[config.mk]
export PLATFORM = asap7
export DESIGN_NAME = color_sensor_stabilizer
export DESIGN_NICKNAME = d
export VERILOG_FILES = /design/src/rtl/color_sensor_stabilizer.sv
export SDC_FILE = /design/constraint.sdc
export NUM_CORES = 1
export LEC_CHECK = 0
export BUFFER_PORTS_ARGS = -buffer_cell BUFx2_ASAP7_75t_R
export CAP_MARGIN = 20
export CORE_ASPECT_RATIO = 0.8
export CORE_MARGIN = 2
export CORE_UTILIZATION = 31
export CORNER = TC
export CTS_CLUSTER_SIZE = 30
export DETAILED_ROUTE_END_ITERATION = 8
export GPL_TIMING_DRIVEN = 0
export PLACE_DENSITY_LB_ADDON = 0.1
export SYNTH_ARGS = -nofsm -noshare
export SYNTH_HDL_FRONTEND = slang
export SYNTH_SLANG_ARGS = --single-unit
export TNS_END_PERCENT = 5
[constraint.sdc]
# times in ps, capacitances in fF
create_clock -name clock -period 860 [get_ports clock]
set_input_delay 129 -clock clock [delete_from_list [all_inputs] [get_ports clock]]
set_output_delay 129 -clock clock [all_outputs]
set_load 5 [all_outputs]
[src/rtl/color_sensor_stabilizer.sv]
// color_sensor_stabilizer: waits out motor settle time, then debounces the selected colour sensor into a stable code
// Ports:
//    clock, reset_n                    clock and asynchronous active-low reset
//    motors_done, sensor_sel           start an observation of the corner (0) or edge (1) sensor
//    corner_raw/_valid, edge_raw/_valid classified sensor samples (6,7 illegal)
//    corner_color_sensor, edge_color_sensor  registered colour outputs
//    color_sensor_stable               one-cycle pulse when the selected output is final
//    read_error                        last observation timed out without a stable run
//    busy                              observation in progress (SETTLE or SAMPLE)
module color_sensor_stabilizer #(
   parameter int SETTLE_CYCLES   = 500000,
   parameter int MATCH_COUNT     = 4,
   parameter int TIMEOUT_SAMPLES = 64,
   parameter int CNT_W           = 20
) (
   input  logic       clock,
   input  logic       reset_n,
   input  logic       motors_done,
   input  logic       sensor_sel,
   input  logic [2:0] corner_raw,
   input  logic       corner_raw_valid,
   input  logic [2:0] edge_raw,
   input  logic       edge_raw_valid,
   output logic [2:0] corner_color_sensor,
   output logic [2:0] edge_color_sensor,
   output logic       color_sensor_stable,
   output logic       read_error,
   output logic       busy
);
   typedef enum logic [1:0] {IDLE, SETTLE, SAMPLE, DONE} state_t;
   localparam int SW = $clog2(TIMEOUT_SAMPLES + 1);
   localparam logic [CNT_W-1:0] SETTLE_LAST = CNT_W'(SETTLE_CYCLES > 0 ? SETTLE_CYCLES - 1 : 0);
   // a zero settle time skips SETTLE entirely
   localparam state_t START = (SETTLE_CYCLES == 0) ? SAMPLE : SETTLE;
   state_t           state;
   logic             sel_q;
   logic [CNT_W-1:0] settle_cnt;
   logic [SW-1:0]    count;
   logic [3:0]       streak;
   logic [2:0]       last_code;
   logic [2:0]       code;
   logic             take, legal, matched, timed_out;
   logic [3:0]       streak_nx;
   logic [SW-1:0]    count_nx;
   assign code      = sel_q ? edge_raw : corner_raw;
   assign take      = (state == SAMPLE) && (sel_q ? edge_raw_valid : corner_raw_valid);
   assign legal     = code < 3'd6;
   assign streak_nx = !legal ? 4'd0 : (code == last_code ? streak + 4'd1 : 4'd1);
   assign count_nx  = count + 1'b1;
   assign matched   = streak_nx == 4'(MATCH_COUNT);
   assign timed_out = count_nx == SW'(TIMEOUT_SAMPLES);
   assign busy      = (state == SETTLE) || (state == SAMPLE);
   always_ff @(posedge clock or negedge reset_n) begin
      if (!reset_n) begin
         state               <= IDLE;
         sel_q               <= 1'b0;
         settle_cnt          <= '0;
         count               <= '0;
         streak              <= '0;
         last_code           <= '0;
         corner_color_sensor <= '0;
         edge_color_sensor   <= '0;
         color_sensor_stable <= 1'b0;
         read_error          <= 1'b0;
      end else begin
         color_sensor_stable <= 1'b0;
         // a new move starts (or restarts) an observation from any state
         if (motors_done) begin
            state      <= START;
            sel_q      <= sensor_sel;
            settle_cnt <= '0;
            count      <= '0;
            streak     <= '0;
            read_error <= 1'b0;
         end else begin
            case (state)
               SETTLE:
                  if (settle_cnt == SETTLE_LAST) state <= SAMPLE;
                  else settle_cnt <= settle_cnt + 1'b1;
               SAMPLE: begin
                  if (sel_q && corner_raw_valid) corner_color_sensor <= corner_raw;
                  if (!sel_q && edge_raw_valid) edge_color_sensor <= edge_raw;
                  if (take) begin
                     count  <= count_nx;
                     streak <= streak_nx;
                     if (legal) last_code <= code;
                     // a streak completing on the final sample wins over timeout
                     if (matched || timed_out) begin
                        if (sel_q) edge_color_sensor <= code;
                        else corner_color_sensor <= code;
                        read_error          <= !matched;
                        color_sensor_stable <= 1'b1;
                        state               <= DONE;
                     end
                  end
               end
               DONE:    state <= IDLE;
               default: state <= IDLE;
            endcase
         end
      end
   end
endmodule

==> out/results.ini, run 1 <==
[outcome]
status = finished clean

[worst_setup_path]
path_buf_inv = 2
crit_fanout = 7
cp.required_ps = 731
critPathLaunchType = flop
crit_arrival_ps = 233
path_delay_family = simple AND/OR/NAND/NOR gates
critPathMaxStageDelay_ps = 59
slowest_stage = DFFASRHQNx1
r2r-end = settle_cnt[17]
crit_chain = INVx1, NAND2x1, NAND2x1, BUFx2
path_common_cell = NAND2x1
r2r_start = settle_cnt[0]
criticalPathCategory = reg -> out
setup.worst_path.end_class = output pin
rr_worst_depth = 6
regToRegSetupSlack_ps = 505

[final_layout]
layout-drive-gt1-share_pct = 31.0
finish.utilization_pct = 37.1
antenna_cells = 0
syn2layout_area_growth_pct = 16.3
final_cell_mix = 45 x DFFASRHQNx1, 45 x TIEHIx1, 28 x BUFx2
n_fill_cell = 600
nNetsFinal = 341
fin_cells = 401

[power_and_ir_drop]
p_leak_nw = 32.7
p_per_area_nw_per_um2 = 1860
ir_drop_mv = 0.538

[min_path]
holdPathStages = 1
min_path_type = reg -> reg
hp-start = last_code[1]
min_to = last_code[1]

[clocking]
cts_tree = done
hold_buffers = 0
cts_max_level = 2
post_cts_resized = 0
clk_pin_slew_ps = 25
cts-buffers-inserted = 5
clkSinkCount = 45
clock_latency_ps = 58
cts_setup_buffers = 0
cts_max_path_buffers = 2
cts_root_buffer = BUFx4

[timing]
maxSlewHeadroom_pct = 35.9
setup_viol = 0
rsz0062_at_grt = no
tightest_slew_ps = 205
fin_crit_ps = 362
hold_viol_final = 0
clock.fmax_mhz = 2770
fin_crit_sh_pct = 42.0
drv_slew = 0
timing.setup.tns_ps = 0
finClkSkew_ps = 4.23

[detailed_routing]
wl_per_cell_um = 1.88
firstDrtPassIters = 3
routed_wl_um = 753
drt_iter0_drc = 51
antenna_left = 0
drc = 0
vias = 2574
viasPerCell = 6.42

[placement]
numPortBuffers = 20
dp_hpwl_um = 544
place.gp.congestion = 0.540
dp_cells = 394

[synthesis]
ys_top_cells_by_area = DFFASRHQNx1 44%, AND3x1 6.2%, OR3x1 4.1%
ys_seq_area_share_pct = 44.5
ys_seq_elements = 45
avgSynthCellArea_um2 = 0.149
yosys.area.top_type = DFFASRHQNx1
syn-instance-count = 258
netlist.area_leader.share_pct = 44.5
syn_area_um2 = 38.3
yosysWarningCount = 1
ys_types = 29

[die]
core_um2 = 120
start_util_pct = 31.9
fp.dieArea_um2 = 229
die_h_um = 13.9
io_pins = 21
rows = 36
die_w_um = 16.4

[global_routing]
grt_pass1_wl_um = 1210
grt.total_usage_pct = 4.12
grt_pass1_vias = 2405
overflow = 0
grt_max_degree = 46

[run]
cap_violations = 0

## how the worst max path moves through the flow
stage                       start                    to  slack, ps  depth (start not counted)
global route             state[1]                  busy        484                          4
detailed placement  corner_raw[1]  edge_color_sensor[2]        471                          8
floorplan           corner_raw[1]  edge_color_sensor[0]        516                          7
finish                   state[1]                  busy        498                          4
global placement    corner_raw[1]  edge_color_sensor[2]        470                          8
CTS                      state[1]                  busy        495                          4
## synthesized netlist by cell type (all sizes together)
library cell  number
OA211              3
TIEHI              1
NAND2             17
AOI21              2
BUF                9
AND4               2
AO31               1
OR4                9
OAI22              3
OR5                3
OR3               18
NOR2               9
INV               18
OA21              13
NOR3               3
XOR2               8
AO211              5
AND3              27
OR2               12
DFFASRHQN         45
XNOR2              8
AND5               2
AO21              11
AND2              17
OAI21             12
## flip-flops by register name, indices dropped and copies added (netlist names)
register and flops:
streak 4, last_code 3, color_sensor_stable 1, edge_color_sensor 3
count 7, state 2, settle_cnt 20, read_error 1
corner_color_sensor 3, sel_q 1
## where the power goes
group | internal, mW | leakage (nW) | switching [mW] | total, mW
registers | 0.0370 | 6.79 | 0.000419 | 0.0374
logic | 0.00383 | 25.0 | 0.00716 | 0.0110
clock network | 0.0156 | 0.904 | 0.0190 | 0.0346
## through the flow
stage / area, um^2 / setup slack, ps / power, mW / hold WS (ps)
floorplan: 40.3 / 516 / 0.0462 / 59.5
CTS: 44.6 / 495 / 0.0843 / 62.3
global route: 44.6 / 484 / 0.0871 / 63.6
finish: 44.6 / 498 / 0.0830 / 62.2
global placement: 43.8 / 470 / 0.0497 / 61.6
detailed placement: 43.8 / 471 / 0.0497 / 63.1
## worst register-to-register path, stage delays in order, from the launching register on
cell         delay, ps
DFFASRHQNx1         79
OR5x1               63
OR4x1               53
OR3x1               46
OR4x1               44
XOR2x2              36
AND2x4              18
## area by class of cell
| class | count | area (um^2) | share of cell area [%] |
|---|---|---|---|
| timing repair buffer | 20 | 1.46 | 3.27 |
| inverter | 18 | 0.802 | 1.80 |
| clock buffer | 7 | 0.758 | 1.70 |
| buffer | 9 | 0.685 | 1.54 |
| tap | 72 | 2.10 | 4.71 |
| multi-input combinational | 185 | 19.8 | 44.3 |
| tie | 45 | 1.97 | 4.41 |
| sequential | 45 | 17.1 | 38.3 |
## cells by family (layout without fill, tap and decap cells)
kind of cell	after synthesis	count (layout)	synth area share, %
buf+inv	27	54	3.88
flops	45	45	44.5
other cells	1	45	0.114
simple gates	119	119	28.8
xor+xnor	16	16	6.77
compound gates	50	50	15.9
## per-layer routing
metal / GRT usage (%) / wire (um)
M2: 10.1 / 345
M3: 7.53 / 348
M4: 1.38 / 36
M5: 1.23 / 23
M6: 0 / 0
M7: 0 / 0
Note: power is estimated with default switching activity, not from simulation.
==> run 2: changes to the inputs <==
- ABC_AREA: not set -> 1
- clock period: 860 -> 298 ps (I/O delays scaled with it)
==> run 2 against run 1 <==
Against the previous run:
- critical path depth is 8 higher
- first-iteration DRC count decreased by 9.8%
- combinational power rose to 10 times the previous value
- global-route usage up 0.055 points
- critical endpoint is now edge_color_sensor[1]
- the flow now finishes with violations (setup timing)
- clock power grew to 3.1 times the previous value
- design area rose by 12%
- worst hold slack got worse by 53 ps
- synthesized cell count increased by 20%
- total power increased to 4.2 times the previous value
- non-clock buffer count is 2 higher
==> out/results.ini, run 2 <==
[synthesis]
ys_seq_elements = 45  ; unchanged
syn_area_um2 = 42.3  ; was 38.3 um^2
ys_seq_area_share_pct = 40.4  ; was 44.5%
avgSynthCellArea_um2 = 0.137  ; was 0.149 um^2
ys_top_cells_by_area = DFFASRHQNx1 40%, INVx1 6.2%, OAI21x1 5.8%  ; was DFFASRHQNx1 44%, AND3x1 6.2%, OR3x1 4.1%
synth_ff_type = DFFASRHQNx1  ; unchanged
yosysMostFrequentCell = INVx1  ; was DFFASRHQNx1
synthArstFlopShare_pct = 100  ; unchanged
yosys.area.top_type = DFFASRHQNx1  ; unchanged
yosysWarningCount = 1  ; unchanged
synth_commonest_cells = 60 x INVx1, 45 x DFFASRHQNx1, 26 x NOR2x1, 21 x OAI21x1, 20 x AO21x1  ; was 45 x DFFASRHQNx1, 27 x AND3x1, 18 x OR3x1, 17 x INVx1, 17 x NAND2x1
netlist.area_leader.share_pct = 40.4  ; was 44.5%
ys_types = 33  ; was 29
syn-instance-count = 309  ; was 258

[worst_setup_path]
r2r_start = sel_q  ; was settle_cnt[0]
crit_chain = BUFx3, BUFx12f, AND2x4, OAI21x1, NAND2x2, NAND2x2, NOR2x2, NAND3x1, OAI21x1, AOI21x1, OAI21x1, NAND2x2  ; was INVx1, NAND2x1, NAND2x1, BUFx2
rr_worst_depth = 12  ; was 6
crit_arrival_ps = 364  ; was 233 ps
regToRegSetupSlack_ps = -21  ; was 505 ps
cp.required_ps = 344  ; was 731 ps
crit_end = edge_color_sensor[1]  ; was busy
setup.worst_path.end_class = flop  ; was output pin
crit_start = sel_q  ; was state[1]
slowest_stage = DFFASRHQNx1  ; unchanged
critPathMaxStageDelay_ps = 59  ; about the same
r2r-end = edge_color_sensor[1]  ; was settle_cnt[17]
critPathLaunchType = flop  ; unchanged
criticalPathCategory = reg -> reg  ; was reg -> out
crit_fanout = 10  ; was 7

[placement]
preCtsSetupSlack_ps = -39.1  ; was 471 ps
numPortBuffers = 20  ; unchanged
place.gp.congestion = 0.521  ; was 0.540
dp_cells = 449  ; was 394
dp_hpwl_um = 602  ; was 544 um
place_area_um2 = 47.9  ; was 43.8 um^2

[die]
die_h_um = 14.4  ; was 13.9 um
fp.dieArea_um2 = 246  ; was 229 um^2
start_util_pct = 31.8  ; was 31.9%
io_pins = 21  ; unchanged
die_w_um = 17.1  ; was 16.4 um
rows = 38  ; was 36
core_um2 = 133  ; was 120 um^2

[clocking]
clock_latency_ps = 61  ; was 58 ps
cts_tree = done  ; unchanged
cts_max_path_buffers = 2  ; unchanged
clk_pin_slew_ps = 29  ; was 25 ps
cts-buffers-inserted = 5  ; unchanged
cts_max_level = 2  ; unchanged
clkSinkCount = 45  ; unchanged
cts_root_buffer = BUFx4  ; unchanged

[min_path]
hp-start = edge_raw[2]  ; was last_code[1]
min_path_type = in -> reg  ; was reg -> reg

[timing]
finClkSkew_ps = 5.46  ; was 4.23 ps
hold_ws_ps = 9.35  ; was 62.2 ps
clock.fmax_mhz = 3140
drv_slew = 0  ; unchanged
setup_ws_ps = -20.8  ; was 498 ps
tightest_slew_ps = 202  ; was 205 ps
timing.setup.tns_ps = -153  ; was 0 ps
setup_viol = 8  ; was 0
hold_viol_final = 0  ; unchanged
fin_crit_ps = 319
rsz0062_at_grt = yes  ; was no
maxSlewHeadroom_pct = 36.9  ; was 35.9%
fin_crit_sh_pct = 107

[power_and_ir_drop]
p_leak_nw = 33.9  ; was 32.7 nW
ir_drop_mv = 1.93  ; was 0.538 mV
p_per_area_nw_per_um2 = 6960  ; was 1860 nW/um^2
p_total_mw = 0.348  ; was 0.0830 mW

[final_layout]
syn2layout_area_growth_pct = 18.3  ; was 16.3%
final_cell_mix = 56 x INVx1, 45 x DFFASRHQNx1, 45 x TIEHIx1  ; was 45 x DFFASRHQNx1, 45 x TIEHIx1, 28 x BUFx2
largest_reg_flops = 20  ; unchanged
nNetsFinal = 400  ; was 341
top_regs = settle_cnt: 20 flops, count: 7 flops, streak: 4 flops  ; unchanged
finish.utilization_pct = 37.6  ; was 37.1%
fin_cells = 465  ; was 401
antenna_cells = 0  ; unchanged
layout-drive-gt1-share_pct = 26.2  ; was 31.0%
final_area_um2 = 50.0  ; was 44.6 um^2
final_common_cell = INVx1
registers.top_by_ff_count = settle_cnt  ; unchanged

[global_routing]
grt.total_usage_pct = 4.18  ; was 4.12%
grt_pass1_vias = 2604  ; was 2,405
grt_pass1_wl_um = 1310  ; was 1210 um
overflow = 0  ; unchanged
grt_max_degree = 46  ; unchanged

[run]
cap_violations = 0  ; unchanged

[outcome]
failed_checks = setup timing
status = finished with violations  ; was finished clean

[detailed_routing]
firstDrtPassIters = 4  ; was 3
vias = 2820  ; was 2,574
drt_iter0_drc = 46  ; was 51
antenna_left = 0  ; unchanged
viasPerCell = 6.06  ; was 6.42
drc = 0  ; unchanged
wl_per_cell_um = 1.72  ; was 1.88 um
routed_wl_um = 800  ; was 753 um

run 2: changes by cell type after synthesis, moves of 9 or more:
cell	change
AO21x1	+9
INVx1	+43
AO32x1	+9
AND3x1	-14
OR2x2	-12
NAND3x1	+11
OAI21x1	+9
NOR2x1	+17
NOR2x2	+10
OR3x1	-16
NAND2x2	+12
run 2: how the worst min path moves through the flow:
| stage | end | slack (ps) | cells after the start |
|---|---|---|---|
| after global placement | settle_cnt[18] | 59 | 1 |
| after floorplan | color_sensor_stable | 24 | 0 |
| after global routing | edge_color_sensor[2] | 7 | 3 |
| after detailed placement | settle_cnt[18] | 58 | 1 |
| after CTS | edge_color_sensor[2] | 8 | 3 |
| final | edge_color_sensor[2] | 9 | 3 |
run 2: cell type report:
cell class | count | area [um^2]
Fill cell | 696 | 83.0
Multi-Input combinational cell | 195 | 22.2
Sequential cell | 45 | 17.1
Inverter | 65 | 3.03
Timing Repair Buffer | 28 | 2.26
Tap cell | 76 | 2.22
Tie cell | 45 | 1.97
Clock buffer | 7 | 0.758
Buffer | 3 | 0.408
Clock inverter | 1 | 0.0729
run 2: logic make-up (layout without fill, tap and decap cells):
kind of cell	Yosys count	in the layout	synth area share [%]
other	1	45	0.103
DFF	45	45	40.4
xor gates and xnor gates	5	5	1.93
buffers and inverters	68	104	7.93
AOI/OAI and AO/OA	78	78	20.6
and+or+nand+nor	112	112	29.1
run 2: power breakdown:
part	leakage [nW]	internal, mW	switching, mW	total, mW
Combinational	26.3	0.0385	0.0730	0.112
Clock	0.981	0.0463	0.0604	0.107
Sequential	6.62	0.123	0.00717	0.130
run 2: metal layers:
layer	wire length (um)	track usage, %	vias up
M1	-	-	1115
M2	393	10.5	1598
M3	345	7.23	85
M4	34	1.22	22
M5	27	1.62	0
M6	0	0	0
M7	0	0	-
run 2: worst max-delay path, delay by kind of cell, from the launching register on:
family / cells / cell delay [ps]
compound gates: 4 / 91
flops: 1 / 59
buf+inv: 2 / 50
simple gates: 6 / 98
run 2: repair_timing:
item                                    CTS  global route
setup buffers                             7             0
endpoints found under the hold margin     1             0
endpoints found under the setup margin   33            25
pin swaps                                 8             7
gates resized for setup                   4             7
hold buffers                              1             0
==> run 3: changes to the inputs <==
- CORE_UTILIZATION: 31 -> 55
==> run 3 against run 2 <==
Against the previous run:
- the flow still finishes with violations (setup timing)
- wire length decreased by 11%
- core utilization increased by 29 points
- combinational power about the same
- critical path depth unchanged
- critical endpoint is now edge_color_sensor[2]
- largest cell class unchanged
- largest power group unchanged
==> out/results.ini, run 3 (same netlist as run 2, synthesis figures left out) <==
[outcome]
status = finished with violations  ; unchanged
failed_checks = setup timing  ; unchanged

[global_routing]
grt_pass1_wl_um = 1200  ; was 1310 um
grt_max_degree = 46  ; unchanged
overflow = 0  ; unchanged
grt.total_usage_pct = 5.46  ; was 4.18%
grt_pass1_vias = 2617  ; was 2,604

[final_layout]
largest_reg_flops = 20  ; unchanged
final_cell_mix = 57 x INVx1, 45 x DFFASRHQNx1, 45 x TIEHIx1  ; was 56 x INVx1, 45 x DFFASRHQNx1, 45 x TIEHIx1
top_regs = settle_cnt: 20 flops, count: 7 flops, streak: 4 flops  ; unchanged
final_common_cell = INVx1  ; unchanged
syn2layout_area_growth_pct = 16.1  ; was 18.3%
antenna_cells = 0  ; unchanged
registers.top_by_ff_count = settle_cnt  ; unchanged
layout-drive-gt1-share_pct = 25.2  ; was 26.2%
nNetsFinal = 401  ; was 400

[timing]
fin_crit_sh_pct = 107  ; about the same
clock.fmax_mhz = 3140  ; about the same
hold_viol_final = 0  ; unchanged
setup_ws_ps = -20.8  ; about the same
fin_crit_ps = 319  ; about the same
maxSlewHeadroom_pct = 38.7  ; was 36.9%
drv_slew = 0  ; unchanged
tightest_slew_ps = 196  ; was 202 ps
finClkSkew_ps = 6.54  ; was 5.46 ps
rsz0062_at_grt = yes  ; unchanged
setup_viol = 25  ; was 8

[min_path]
min_path_type = in -> reg  ; unchanged

[power_and_ir_drop]
p_leak_nw = 33.6  ; was 33.9 nW
p_total_mw = 0.329  ; was 0.348 mW
clock_power_share_pct = 27.1  ; was 30.6%
p_comb_share_pct = 33.6  ; was 32.0%
pwr-share-seq_pct = 39.4  ; was 37.3%
p_per_area_nw_per_um2 = 6700  ; was 6960 nW/um^2
p_sw_mw = 0.136  ; was 0.141 mW
internal_power_mw = 0.193  ; was 0.208 mW
ir_drop_mv = 2.68  ; was 1.93 mV
swShare_pct = 41.4  ; was 40.4%

[clocking]
cts_tree = done  ; unchanged
cts-buffers-inserted = 5  ; unchanged
cts_max_path_buffers = 2  ; unchanged
clkSinkCount = 45  ; unchanged
cts_max_level = 2  ; unchanged
cts_root_buffer = BUFx2  ; was BUFx4
clk_pin_slew_ps = 42  ; was 29 ps
clock_latency_ps = 56  ; was 61 ps

[placement]
place.gp.congestion = 0.555  ; was 0.521
dp_hpwl_um = 556  ; was 602 um
numPortBuffers = 20  ; unchanged
preCtsSetupSlack_ps = -35.5  ; was -39.1 ps

[worst_setup_path]
cp.required_ps = 337  ; was 344 ps
path_buf_inv = 2  ; unchanged
critPathMaxStageDelay_ps = 68  ; was 59 ps
path_delay_family = simple AND/OR/NAND/NOR gates  ; unchanged
crit_chain = BUFx6f, BUFx12f, AND2x4, OAI21x1, NAND2x2, NAND2x2, NOR2x2, NAND3x1, OAI21x1, AOI21x1, OAI21x1, NAND2x2  ; was BUFx3, BUFx12f, AND2x4, OAI21x1, NAND2x2, NAND2x2, NOR2x2, NAND3x1, OAI21x1, AOI21x1, OAI21x1, NAND2x2
crit_arrival_ps = 358  ; was 364 ps
criticalPathCategory = reg -> reg  ; unchanged
critPathLaunchType = flop  ; unchanged
crit_fanout = 5  ; was 10
setup.worst_path.end_class = flop  ; unchanged
slowest_stage = DFFASRHQNx1  ; unchanged

[die]
fp.dieArea_um2 = 163  ; was 246 um^2
io_pins = 21  ; unchanged
core_um2 = 73.5  ; was 133 um^2
rows = 28  ; was 38
die_w_um = 13.8  ; was 17.1 um
start_util_pct = 57.5  ; was 31.8%
die_h_um = 11.8  ; was 14.4 um

[detailed_routing]
viasPerCell = 6.41  ; was 6.06
wl_m3_um = 317  ; was 345 um
antenna_left = 0  ; unchanged
m4WireLength_um = 65  ; was 34 um
firstDrtPassIters = 2  ; was 4
drc = 0  ; unchanged
drt_iter0_drc = 32  ; was 46
m2Wirelength_um = 310  ; was 393 um
wl_per_cell_um = 1.60  ; was 1.72 um
vias = 2853  ; was 2,820
routed_wl_um = 712  ; was 800 um

[run]
cap_violations = 0  ; unchanged

-- run 3: changes by cell type in the layout (fill, tap and decap cells not counted) --
| cell | change |
|---|---|
| NOR2x2 | -2 |
| BUFx2 | +4 |
| NOR2x1 | +2 |
| BUFx3 | +1 |
| INVx4 | +1 |
| BUFx4 | -5 |
| INVx2 | -1 |
| INVx1 | +1 |
| INVx3 | -1 |
| AND3x1 | +1 |
| BUFx10 | +1 |
| BUFx8 | -1 |
| AND3x4 | -1 |
-- run 3: repair_timing --
item / in CTS / in global routing
resized for setup: 5 / 6
pin swaps: 19 / 8
hold endpoints to repair: 0 / 1
cloned: 1 / 0
endpoints found under the setup margin: 33 / 33
setup buffers: 5 / 2
hold buffers: 0 / 1
-- run 3: power groups by stage --
stage / Clock (mW) / Sequential (mW) / Combinational [mW]
2_1_floorplan: 0 / 0.134 / 0.0835
3_3_place_gp: 0 / 0.135 / 0.103
3_5_place_dp: 0 / 0.135 / 0.104
4_1_cts: 0.0907 / 0.130 / 0.110
5_1_grt: 0.0973 / 0.130 / 0.116
6_report: 0.0892 / 0.130 / 0.110
-- run 3: worst reg2reg max path, stage delays in order (launching register included) --
cell	delay, ps
DFFASRHQNx1	68
BUFx6f	26
BUFx12f	21
AND2x4	21
OAI21x1	16
NAND2x2	15
NAND2x2	15
NOR2x2	17
NAND3x1	17
OAI21x1	25
AOI21x1	30
OAI21x1	19
NAND2x2	13
-- run 3: layer usage --
layer / global-route usage, % / up-vias / share of wire [%]
M7: 0 / - / 0
M6: 0 / 0 / 0
M5: 1.39 / 2 / 2.5
M4: 1.72 / 14 / 9.1
M3: 9.82 / 135 / 45
M2: 13.8 / 1587 / 44
M1: - / 1115 / -
-- run 3: cell type report --
cell class | instances | area, um^2
clock inverters | 1 | 0.0729
repair buffers | 29 | 2.35
fillers | 401 | 24.4
well taps | 56 | 1.63
multi-input cells | 195 | 22.0
clock buffers | 6 | 0.569
flip-flops and latches | 45 | 17.1
inverters | 65 | 3.03
plain buffers | 3 | 0.408
tie cells | 45 | 1.97
-- run 3: through the flow --
| stage | utilization, % | cells | hold WS, ps | area [um^2] | TNS, ps |
|---|---|---|---|---|---|
| after floorplan | - | 353 | 23.5 | 44.2 | -106 |
| after global placement | 64.3 | 429 | 58.7 | 47.3 | -616 |
| after detailed placement | 64.3 | 429 | 59.2 | 47.3 | -651 |
| after CTS | 66.1 | 442 | 0.803 | 48.6 | -366 |
| after global routing | 66.8 | 445 | 8.38 | 49.1 | -533 |
| final | 66.8 | 445 | 9.67 | 49.1 | -295 |
-- run 3: path summary, 6_finish.rpt --
| path | from | slack, ps | to | cells past startpoint |
|---|---|---|---|---|
| max | sel_q | -21 | edge_color_sensor[2] | 12 |
| min | corner_raw[2] | 10 | corner_color_sensor[2] | 3 |
| max reg2reg | sel_q | -21 | edge_color_sensor[2] | 12 |
| min reg2reg | settle_cnt[18] | 56 | settle_cnt[18] | 1 |
| max in group asynchronous | reset_n | 234 | streak[1] | 1 |
| min in group asynchronous | reset_n | 20 | settle_cnt[3] | 1 |
